[src/rtl/spi_bridge.sv]
// SPI mode-0 slave front end: synchronises sclk/cs_n/mosi into clk, shifts bytes in and out MSB first.
// Latency: byte_sync/data_in appear 1 clk after the synchronised 8th sclk rise; tx reload 2 clks after byte_sync.
// Backpressure: none; the master must respect the minimum sclk phase width, and the decoder answers within 2 clks.
module spi_bridge #(
    parameter int SYNC_STAGES = 2   // legal range 2..3
) (
    input  logic       clk,
    input  logic       rst,
    input  logic       sclk,
    input  logic       cs_n,
    input  logic       mosi,
    output logic       miso,
    output logic       byte_sync,
    output logic [7:0] data_in,
    input  logic [7:0] data_out
);

    localparam logic [0:0] ST_IDLE   = 1'b0;
    localparam logic [0:0] ST_ACTIVE = 1'b1;

    // Synchroniser chains; the MSB of each vector is the synchronised value.
    logic [SYNC_STAGES-1:0] sclk_sync;
    logic [SYNC_STAGES-1:0] cs_sync;
    logic [SYNC_STAGES-1:0] mosi_sync_r;

    // Marks how far genuine pin samples have propagated since reset release.
    logic [SYNC_STAGES-1:0] fill;

    logic       sclk_s;
    logic       cs_s;
    logic       mosi_s;
    logic       sync_ok;

    logic       sclk_d;
    logic       cs_d;
    logic       sclk_rise;
    logic       sclk_fall;
    logic       cs_fall;
    logic       cs_rise;

    logic       armed;
    logic       frame_start;

    logic [0:0] state;
    logic [2:0] bit_cnt;
    logic [7:0] rx_shift;
    logic [7:0] tx_shift;
    logic [1:0] ld_pipe;
    logic [7:0] rx_next;

    assign sclk_s  = sclk_sync[SYNC_STAGES-1];
    assign cs_s    = cs_sync[SYNC_STAGES-1];
    assign mosi_s  = mosi_sync_r[SYNC_STAGES-1];
    assign sync_ok = fill[SYNC_STAGES-1];

    // Resynchronise the three SPI pins; idle-level reset values avoid false edges on release.
    always_ff @(posedge clk or posedge rst) begin
        if (rst) begin
            sclk_sync   <= '0;
            cs_sync     <= '1;
            mosi_sync_r <= '0;
        end else begin
            sclk_sync   <= {sclk_sync[SYNC_STAGES-2:0], sclk};
            cs_sync     <= {cs_sync[SYNC_STAGES-2:0], cs_n};
            mosi_sync_r <= {mosi_sync_r[SYNC_STAGES-2:0], mosi};
        end
    end

    // Track when the synchronisers hold real pin samples rather than reset values.
    always_ff @(posedge clk or posedge rst) begin
        if (rst) begin
            fill <= '0;
        end else begin
            fill <= {fill[SYNC_STAGES-2:0], 1'b1};
        end
    end

    // Delayed copies of the synchronised clock and select for edge detection.
    always_ff @(posedge clk or posedge rst) begin
        if (rst) begin
            sclk_d <= 1'b0;
            cs_d   <= 1'b1;
        end else begin
            sclk_d <= sclk_s;
            cs_d   <= cs_s;
        end
    end

    assign sclk_rise = sclk_s & ~sclk_d;
    assign sclk_fall = ~sclk_s & sclk_d;
    assign cs_fall   = ~cs_s & cs_d;
    assign cs_rise   = cs_s & ~cs_d;

    // A frame may only start once cs_n has been genuinely seen high after reset,
    // so a select already low at reset release cannot open a frame mid-transfer.
    always_ff @(posedge clk or posedge rst) begin
        if (rst) begin
            armed <= 1'b0;
        end else if (sync_ok && cs_s) begin
            armed <= 1'b1;
        end
    end

    assign frame_start = cs_fall & armed;
    assign rx_next     = {rx_shift[6:0], mosi_s};

    // Frame state: opens on a qualified select fall, closes on select rise.
    always_ff @(posedge clk or posedge rst) begin
        if (rst) begin
            state <= ST_IDLE;
        end else begin
            case (state)
                ST_IDLE:   if (frame_start) state <= ST_ACTIVE;
                ST_ACTIVE: if (cs_rise)     state <= ST_IDLE;
                default:                    state <= ST_IDLE;
            endcase
        end
    end

    // Receive path: bit counter and shift register; select rise beats a coincident sclk rise.
    always_ff @(posedge clk or posedge rst) begin
        if (rst) begin
            bit_cnt  <= 3'd0;
            rx_shift <= 8'h00;
        end else if (state == ST_IDLE) begin
            if (frame_start) begin
                bit_cnt  <= 3'd0;
                rx_shift <= 8'h00;
            end
        end else if (cs_rise) begin
            bit_cnt <= 3'd0;
        end else if (sclk_rise) begin
            rx_shift <= rx_next;
            bit_cnt  <= bit_cnt + 3'd1;
        end
    end

    // Completed-byte capture and the single-cycle byte_sync strobe.
    always_ff @(posedge clk or posedge rst) begin
        if (rst) begin
            data_in   <= 8'h00;
            byte_sync <= 1'b0;
        end else begin
            byte_sync <= 1'b0;
            if (state == ST_ACTIVE && !cs_rise && sclk_rise && bit_cnt == 3'd7) begin
                data_in   <= rx_next;
                byte_sync <= 1'b1;
            end
        end
    end

    // Delay byte_sync by two clks so the decoder's registered reply is ready for reload.
    always_ff @(posedge clk or posedge rst) begin
        if (rst) begin
            ld_pipe <= 2'b00;
        end else begin
            ld_pipe <= {ld_pipe[0], byte_sync};
        end
    end

    // Transmit path: load at frame start, reload after each byte, shift on sclk fall
    // except at a byte boundary so the freshly loaded MSB is presented first.
    always_ff @(posedge clk or posedge rst) begin
        if (rst) begin
            tx_shift <= 8'h00;
        end else if (state == ST_IDLE) begin
            if (frame_start) tx_shift <= data_out;
        end else if (!cs_rise) begin
            if (ld_pipe[1]) begin
                tx_shift <= data_out;
            end else if (sclk_fall && bit_cnt != 3'd0) begin
                tx_shift <= {tx_shift[6:0], 1'b0};
            end
        end
    end

    // Registered serial output, forced low outside a frame.
    always_ff @(posedge clk or posedge rst) begin
        if (rst) begin
            miso <= 1'b0;
        end else begin
            miso <= (state == ST_ACTIVE) ? tx_shift[7] : 1'b0;
        end
    end

endmodule
[config.mk]
export PLATFORM = asap7
export DESIGN_NAME = spi_bridge
export DESIGN_NICKNAME = d
export VERILOG_FILES = /design/src/rtl/spi_bridge.sv
export SDC_FILE = /design/constraint.sdc
export NUM_CORES = 1
export LEC_CHECK = 0
export BUFFER_PORTS_ARGS = -buffer_cell BUFx4_ASAP7_75t_R
export CELL_PAD_IN_SITES_DETAIL_PLACEMENT = 0
export CELL_PAD_IN_SITES_GLOBAL_PLACEMENT = 1
export CORE_MARGIN = 1
export CORE_UTILIZATION = 40
export CORNER = WC
export CTS_CLUSTER_SIZE = 12
export DETAILED_ROUTE_END_ITERATION = 10
export GPL_TIMING_DRIVEN = 1
export HOLD_SLACK_MARGIN = 10.0
export PLACE_DENSITY = 0.81
export SLEW_MARGIN = 20
export SYNTH_ARGS = -nofsm -noshare
export SYNTH_HDL_FRONTEND = slang
export SYNTH_SLANG_ARGS = --single-unit
[constraint.sdc]
# times in ps, capacitances in fF
create_clock -name clk -period 335 [get_ports clk]
set_clock_uncertainty 20 [all_clocks]
set_input_delay 67 -clock clk [delete_from_list [all_inputs] [get_ports clk]]
set_output_delay 67 -clock clk [all_outputs]
set_load 3 [all_outputs]
==> results_dict.tcl, run 1 <==
set metrics [dict create \
    grt_pass1_vias 1659 \
    cts_buffers 5 \
    maxSlewHeadroom 0.583 \
    areaGrowthSynthToFinish_pct 40.6 \
    die_w_um 10.1 \
    cts_tree "built" \
    synth_cells 156 \
    wl_m2_um 177 \
    initial_core_util 0.419 \
    drtAntennaViolNets 0 \
    final_cell_area_um2 37.1 \
    gr-total-overflow 0 \
    diodes 0 \
    ys_warn_count 1 \
    fin_crit_sh 1.04 \
    place_area_um2 33.4 \
    finalHoldViolCount 0 \
    startpoint "cs_sync[1]$_DFF_PP1_" \
    grt_start_max_net_pins 21 \
    rr_startpoint "cs_sync[1]$_DFF_PP1_" \
    cts_root_buffer "BUFx2" \
    drt_iter0_drc 65 \
    r2r_slack_ps -14 \
    critPathLaunchType "flip-flop" \
    p_seq_frac 0.486 \
    p_total_w 0.000239 \
    required_ps 361 \
    synth_ff_type "DFFASRHQNx1" \
    rsz0062_at_grt "true" \
    dp_hpwl_um 303 \
    power_density_nw_per_um2 6440 \
    drc_errors 0 \
    rows 29 \
    switching_share 0.342 \
    comb_power_share 0.270 \
    detail_route.vias_per_cell 5.61 \
    core_area_um2 63.0 \
    ff2ff_path_depth 5 \
    fin_crit_ps 349 \
    reg2reg_to "rx_shift[6]$_DFFE_PP0P_" \
    m3_length_um 218 \
    synth_cell_type_count 25 \
    grt_pass1_wl_um 711 \
    clk_latency_ps 80 \
    synth_area_per_cell_um2 0.169 \
    worst_slew_pin_slew_ps 134 \
    seq_area_frac_synth 0.603 \
    die_area_um2 102 \
    routed_wirelength_um 446 \
    synth-seq-cells 42 \
    final_net_count 280 \
    clk_pin_slew_ps 59 \
    max_freq_ghz 2.86 \
    ir_drop_mv 1.78 \
    clock_power_share 0.244 \
    dp_slack_ps -30.0 \
    cts_num_sinks 42 \
    syn_area_um2 26.4 \
    p_leak_nw 389 \
    routedWlPerCell_um 1.37 \
    endpoint "rx_shift[6]$_DFFE_PP0P_" \
    dr.pass1.iters 2 \
    gp_congestion 0.529 \
    die_h_um 10.1 \
    cp_max_fo 7 \
    fin_ws_ps -14.1 \
    layout-drive-gt1-share 0.381 \
    power.switching_w 0.0000819 \
    violations "negative setup slack" \
    critPathKind "reg -> reg" \
    m4WireLength_um 39 \
    outcome "complete, but fails checks" \
    drv_slew 0 \
    endpoint_kind "flip-flop" \
    track_usage 0.0543 \
    async_flop_share 1.00 \
    clock_path_buffers 2 \
    fin_util 0.589 \
    min_from "sclk" \
    htreeDepth 2 \
    cp.arrival_ps 375 \
    pin_count 23 \
    holdCritPathClass "in -> reg" \
    num_vias 1828 \
    port-buffer-count 22 \
    setup_viol 25 \
    internal-power_w 0.000157 \
    cap_violations 0 \
    setup_tns_ps -221 \
]
-- synthesized netlist by cell type (2+ instances only) --
cell          n  area, um2
AO21x1        3      0.262
AO22x1        7      0.919
AO32x1        2      0.233
AOI22x1       8       1.17
BUFx2         3      0.219
BUFx3         3      0.262
BUFx6f        2      0.292
DFFASRHQNx1  42       15.9
INVx1        37       1.62
NAND2x1       3      0.262
NAND3x1       2      0.321
OA21x2        8      0.816
OAI21x1       6      0.700
OAI22x1       7       1.02
OR3x1         4      0.350
OR4x1        10       1.02
-- cell usage in the layout, fill, tap and decap left out, drive strengths merged --
master	instances
BUF	75
TIEHI	43
DFFASRHQN	42
INV	41
OR4	10
AOI22	8
OA21	8
OAI22	7
AO22	7
OAI21	6
OR3	4
NAND2	4
AO21	3
NAND3	2
AO32	2
NOR3	2
OR2	1
AND5	1
AO211	1
NOR2	1
-- power by group through the flow --
stage / clock [W] / combinational (W) / sequential, W
4_1_cts: 0.0000594 / 0.0000620 / 0.000116
3_5_place_dp: 0 / 0.0000574 / 0.000119
6_report: 0.0000585 / 0.0000646 / 0.000116
5_1_grt: 0.0000631 / 0.0000677 / 0.000117
2_1_floorplan: 0 / 0.0000431 / 0.000119
3_3_place_gp: 0 / 0.0000570 / 0.000119
-- sequential cells by signal (all words and copies together) (netlist names) --
register and cells:
armed 1, bit_cnt 3, byte_sync 1, cs_d 1, cs_sync 2, data_in 8, fill 2, ld_pipe 2
miso 1, mosi_sync_r 2, rx_shift 7, sclk_d 1, sclk_sync 2, state 1, tx_shift 8
-- routing by layer --
layer / GRT usage / share of wire / vias up
M7: 0 / 0 / -
M6: 0 / 0 / 0
M5: 0.0165 / 0.022 / 0
M4: 0.0239 / 0.087 / 16
M3: 0.102 / 0.49 / 87
M2: 0.124 / 0.40 / 1028
M1: - / - / 697
-- worst min path at each step --
stage               cells past startpoint                  endpoint  slack [ps]
floorplan                               0      cs_sync[0]$_DFF_PP1_          28
global placement                        1  mosi_sync_r[1]$_DFF_PP0_          48
detailed placement                      1         fill[1]$_DFF_PP0_          50
CTS                                     3    sclk_sync[0]$_DFF_PP0_          17
global route                            3      cs_sync[0]$_DFF_PP1_          10
finish                                  3    sclk_sync[0]$_DFF_PP0_          20
-- cell type report --
type / instances / area [um2]
tap: 58 / 1.69
sequential: 42 / 15.9
fill: 324 / 25.9
clock buffer: 6 / 0.539
tie: 43 / 1.88
multi-input combinational: 67 / 8.50
timing repair buffer: 69 / 6.59
inverter: 39 / 1.87
clock inverter: 2 / 0.146
-- metrics by stage --
stage	hold WS, ps	instances
after global routing	10.3	326
after CTS	17.2	313
after global placement	47.7	292
final	20.3	326
after floorplan	28.1	198
after detailed placement	49.6	292
-- critical path: stages (launching register included) --
cell	delay [ps]
DFFASRHQNx1	120
INVx4	21
AO21x2	41
BUFx6f	34
OAI21x1	44
OAI22x1	32
-- cell families after synthesis --
| logic type | share of synthesized area |
|---|---|
| buffers and inverters | 0.0961 |
| DFF | 0.603 |
| other | 0.00166 |
| and+or+nand+nor | 0.0966 |
| AOI/OAI and AO/OA | 0.203 |
-- repair_timing --
item	4_1_cts	5_1_grt
pin swaps	16	10
setup buffers	3	13
resized for setup	10	24
cloned	2	0
hold buffers	8	0
setup endpoints to repair	25	35
hold endpoints to repair	18	0
No activity file was read; power rests on OpenSTA's default activity.
==> run 2, diff against run 1 <==
--- a/config.mk
+++ b/config.mk
@@ -11,11 +11,12 @@
 export CORE_MARGIN = 1
 export CORE_UTILIZATION = 40
 export CORNER = WC
+export CTS_BUF_LIST = BUFx8_ASAP7_75t_R
 export CTS_CLUSTER_SIZE = 12
 export DETAILED_ROUTE_END_ITERATION = 10
 export GPL_TIMING_DRIVEN = 1
 export HOLD_SLACK_MARGIN = 10.0
-export PLACE_DENSITY = 0.81
+export PLACE_DENSITY = 0.78
 export SLEW_MARGIN = 20
 export SYNTH_ARGS = -nofsm -noshare
 export SYNTH_HDL_FRONTEND = slang
==> constraint.sdc (replaced) <==
# times in ps, capacitances in fF
create_clock -name clk -period 325 [get_ports clk]
set_clock_uncertainty 20 [all_clocks]
set_input_delay 65 -clock clk [delete_from_list [all_inputs] [get_ports clk]]
set_output_delay 65 -clock clk [all_outputs]
set_load 3 [all_outputs]
==> results_dict.tcl, run 2 (same netlist as run 1, synthesis figures left out) <==
set metrics [dict create \
    final_net_count 264 \
    max_freq_ghz 2.88 \
    violations "negative setup slack" \
    track_usage 0.0553 \
    clk_latency_ps 68 \
    power_density_nw_per_um2 7670 \
    cp_max_fo 8 \
    port-buffer-count 22 \
    reg_top3 "data_in: 8 flops, tx_shift: 8 flops, rx_shift: 7 flops" \
    cts_num_sinks 42 \
    detail_route.vias_per_cell 5.50 \
    fin_crit_sh 1.07 \
    grt_start_max_net_pins 21 \
    grt_pass1_vias 1602 \
    required_ps 366 \
    num_vias 1705 \
    fin_ws_ps -22.1 \
    layout.cells.non_filler 310 \
    drc_errors 0 \
    fin_crit_ps 347 \
    areaGrowthSynthToFinish_pct 36.4 \
    ir_drop_mv 2.21 \
    critPathLaunchType "flip-flop" \
    cp.arrival_ps 388 \
    die_h_um 10.1 \
    gp_congestion 0.524 \
    clock_path_buffers 2 \
    switching_share 0.309 \
    cts_root_buffer "BUFx8" \
    p_seq_frac 0.437 \
    endpoint_kind "flip-flop" \
    maxSlewHeadroom 0.556 \
    final_common_cell "TIEHIx1" \
    routedWlPerCell_um 1.38 \
    comb_power_share 0.234 \
    layout-drive-gt1-share 0.310 \
    drtAntennaViolNets 0 \
    placed_cells 294 \
    initial_core_util 0.419 \
    dr.pass1.iters 2 \
    outcome "complete, but fails checks" \
    rows 29 \
    drt_iter0_drc 20 \
    power.switching_w 0.0000855 \
    die_w_um 10.1 \
    cts_tree "built" \
    grt_pass1_wl_um 713 \
    die_area_um2 102 \
    diodes 0 \
    core_area_um2 63.0 \
    holdCritPathClass "in -> reg" \
    mostFrequentLayoutCells "TIEHIx1, DFFASRHQNx1, INVx1, BUFx4, BUFx2" \
    clock_power_share 0.329 \
    setup_viol 26 \
    pin_count 23 \
    p_leak_nw 352 \
    finalHoldViolCount 0 \
    final_cell_area_um2 36.0 \
    drv_slew 0 \
    htreeDepth 2 \
    worst_slew_pin_slew_ps 142 \
    place_area_um2 33.7 \
    cap_violations 0 \
    internal-power_w 0.000191 \
    critPathKind "reg -> reg" \
    dp_hpwl_um 310 \
    routed_wirelength_um 427 \
    rsz0062_at_grt "true" \
    clk_pin_slew_ps 24 \
    gr-total-overflow 0 \
    cts_buffers 5 \
]
## run 2: critical path, cell delays in order, from the launching register on
cell and delay, ps:
DFFASRHQNx1 102, INVx4 19, AO21x1 41, BUFx6f 39, BUFx6f 30, OR4x1 58, OA21x2 29
## run 2: area by class of cell
cell class / count / area (um2)
fillers: 339 / 27.0
flip-flops and latches: 42 / 15.9
clock inverters: 2 / 0.146
inverters: 39 / 1.78
well taps: 58 / 1.69
repair buffers: 54 / 5.26
multi-input cells: 66 / 8.30
clock buffers: 6 / 1.05
tie cells: 43 / 1.88
## run 2: repair_timing
item | CTS | global route
hold endpoints to repair | 3 | 0
setup endpoints to repair | 27 | 26
pin swaps | 10 | 6
gates resized for setup | 4 | 1
hold buffers | 3 | 0
setup buffers | 5 | 0
cloned | 0 | 0
## run 2: final timing paths
path                                        startpoint                  endpoint  slack (ps)  cells past startpoint
min in group asynchronous                          rst         fill[1]$_DFF_PP0_          20                      2
worst max-delay path              cs_sync[1]$_DFF_PP1_    data_in[6]$_DFFE_PP0P_         -22                      6
max in group asynchronous                          rst   rx_shift[5]$_DFFE_PP0P_         163                      3
worst min-delay path                              mosi  mosi_sync_r[0]$_DFF_PP0_          14                      2
worst min register to register  sclk_sync[0]$_DFF_PP0_    sclk_sync[1]$_DFF_PP0_          47                      1
worst max register to register    cs_sync[1]$_DFF_PP1_    data_in[6]$_DFFE_PP0P_         -22                      6
## run 2: routing by layer
metal / vias up / track usage / part of all wire / wire length, um
M1: 664 / - / - / -
M2: 960 / 0.126 / 0.40 / 171
M3: 65 / 0.103 / 0.48 / 205
M4: 16 / 0.0235 / 0.080 / 34
M5: 0 / 0.0199 / 0.037 / 16
M6: 0 / 0 / 0 / 0
M7: - / 0 / 0 / 0
## run 2: stage by stage
step	setup slack [ps]	hold slack [ps]	util	power [W]	setup TNS, ps
floorplan	-53.0	26.1	-	0.000167	-819
global placement	-31.9	47.5	0.534	0.000182	-505
detailed placement	-35.0	49.0	0.534	0.000183	-554
CTS	-18.8	13.4	0.569	0.000277	-323
global route	-29.0	12.8	0.572	0.000285	-580
finish	-22.1	13.9	0.572	0.000276	-389
## run 2: power groups by stage
stage          Combinational [W]  Sequential (W)  Clock (W)
2_1_floorplan          0.0000444        0.000122          0
3_3_place_gp           0.0000594        0.000123          0
3_5_place_dp           0.0000598        0.000123          0
4_1_cts                0.0000642        0.000121  0.0000923
5_1_grt                0.0000686        0.000122  0.0000950
6_report               0.0000648        0.000121  0.0000908
==> run 3, diff against run 2 <==
--- a/config.mk
+++ b/config.mk
@@ -12,11 +12,11 @@
 export CORE_UTILIZATION = 40
 export CORNER = WC
 export CTS_BUF_LIST = BUFx8_ASAP7_75t_R
-export CTS_CLUSTER_SIZE = 12
+export CTS_CLUSTER_SIZE = 16
 export DETAILED_ROUTE_END_ITERATION = 10
 export GPL_TIMING_DRIVEN = 1
 export HOLD_SLACK_MARGIN = 10.0
-export PLACE_DENSITY = 0.78
+export PLACE_DENSITY_LB_ADDON = 0.1
 export SLEW_MARGIN = 20
 export SYNTH_ARGS = -nofsm -noshare
 export SYNTH_HDL_FRONTEND = slang
==> results_dict.tcl, run 3 (same netlist as run 1, synthesis figures left out) <==
set metrics [dict create \
    cap_violations 0 \
    grt_start_max_net_pins 21 \
    htreeDepth 2 \
    gr-total-overflow 0 \
    cts_tree "built" \
    holdCritPathClass "in -> reg" \
    critPathLaunchType "flip-flop" \
    n_fill_cell 314 \
    drv_slew 0 \
    initial_core_util 0.419 \
    power_density_nw_per_um2 7690 \
    crit_top_cell "BUFx6f" \
    cp.arrival_ps 391 \
    cts_buffers 5 \
    dr.pass1.iters 2 \
    final_common_cell "TIEHIx1" \
    required_ps 366 \
    p_total_w 0.000276 \
    crit_path_cell_trace "INVx4 > AO21x2 > BUFx6f > BUFx6f > OR4x1 > OA21x2" \
    cp_max_fo 7 \
    areaGrowthSynthToFinish_pct 35.9 \
    final_net_count 264 \
    drc_errors 0 \
    dp_slack_ps -45.5 \
    core_area_um2 63.0 \
    die_area_um2 102 \
    routedWlPerCell_um 1.35 \
    maxSlewHeadroom 0.642 \
    slowest_delay_ps 103 \
    rsz0062_at_grt "true" \
    grt_pass1_vias 1672 \
    die_h_um 10.1 \
    setup_tns_ps -420 \
    fin_crit_sh 1.08 \
    clk_pin_slew_ps 24 \
    whs_ps 13.8 \
    violations "negative setup slack" \
    worst_slew_pin_slew_ps 115 \
    drtAntennaViolNets 0 \
    max_freq_ghz 2.86 \
    mostFrequentLayoutCells "TIEHIx1, DFFASRHQNx1, INVx1, BUFx4, BUFx2" \
    port-buffer-count 22 \
    grt_pass1_wl_um 748 \
    endpoint_kind "flip-flop" \
    clk_latency_ps 68 \
    pin_count 23 \
    track_usage 0.0574 \
    cts_root_buffer "BUFx8" \
    rows 29 \
    fin_ws_ps -25.0 \
    finalHoldViolCount 0 \
    drt_iter0_drc 19 \
    layout-drive-gt1-share 0.321 \
    setup_viol 25 \
    slowest_stage "DFFASRHQNx1" \
    num_vias 1738 \
    p_leak_nw 351 \
    fin_crit_ps 350 \
    dp_hpwl_um 316 \
    clock_path_buffers 2 \
    critPathKind "reg -> reg" \
    detail_route.vias_per_cell 5.61 \
    cts_num_sinks 42 \
    routed_wirelength_um 419 \
    reg_top3 "data_in: 8 flops, tx_shift: 8 flops, rx_shift: 7 flops" \
    diodes 0 \
    die_w_um 10.1 \
    ir_drop_mv 1.94 \
    outcome "complete, but fails checks" \
    gp_congestion 0.573 \
]
==> run 3: cell count changes in the layout (fill, tap and decap cells not counted) <==
cell,change
NAND2x2,+1
NAND2x1,-1
INVx2,+3
AND5x1,+1
INVx4,+1
AND5x2,-1
BUFx6f,-1
AO21x2,+1
BUFx3,+1
INVx3,-2
AO21x1,-1
INVx1,-2
==> run 3: area by class of cell <==
type	count	area, um2	area share
Clock buffer	6	1.05	0.0292
Clock inverter	2	0.146	0.00406
Inverter	39	1.81	0.0504
Multi-Input combinational cell	66	8.19	0.228
Sequential cell	42	15.9	0.444
Tap cell	58	1.69	0.0471
Tie cell	43	1.88	0.0524
Timing Repair Buffer	54	5.21	0.145
==> run 3: metal layers <==
metal,up-vias,track usage,wire length [um]
M2,975,0.131,172
M5,0,0.0228,17
M3,83,0.104,194
M6,0,0,0
M4,16,0.0264,34
M1,664,-,-
M7,-,0,0
==> run 3: final timing paths <==
path                                         from                       end  slack, ps  cells after the start
min reg2reg                sclk_sync[0]$_DFF_PP0_    sclk_sync[1]$_DFF_PP0_         48                      1
max reg2reg                  cs_sync[1]$_DFF_PP1_    data_in[0]$_DFFE_PP0P_        -25                      6
min in group asynchronous                     rst         armed$_DFFE_PP0P_         25                      3
max                          cs_sync[1]$_DFF_PP1_    data_in[0]$_DFFE_PP0P_        -25                      6
min                                          mosi  mosi_sync_r[0]$_DFF_PP0_         14                      2
max in group asynchronous                     rst    bit_cnt[1]$_DFFE_PP0P_        153                      4
==> run 3: critical path, delay by kind of cell, from the launching register on <==
| kind | cells | cell delay (ps) |
|---|---|---|
| AOI/OAI and AO/OA | 2 | 75 |
| buffers and inverters | 3 | 85 |
| DFF | 1 | 103 |
| and+or+nand+nor | 1 | 59 |
==> run 3: power by group <==
part	leakage [nW]	switching (W)	internal (W)
Combinational	236	0.0000342	0.0000305
Sequential	92.9	0.0000116	0.000109
Clock	21.9	0.0000396	0.0000508
==> run 3: repair_timing <==
item	CTS	global route
hold endpoints to repair	10	0
hold buffers	4	0
pin swaps	15	3
setup endpoints to repair	27	25
resized for setup	8	2
setup buffers	3	0
==> run 3: metrics by stage <==
stage | util | cells | instance area [um2]
3_5_place_dp | 0.534 | 295 | 33.7
2_1_floorplan | - | 198 | 28.3
4_1_cts | 0.569 | 310 | 35.8
5_1_grt | 0.570 | 310 | 35.9
3_3_place_gp | 0.534 | 295 | 33.7
6_report | 0.570 | 310 | 35.9
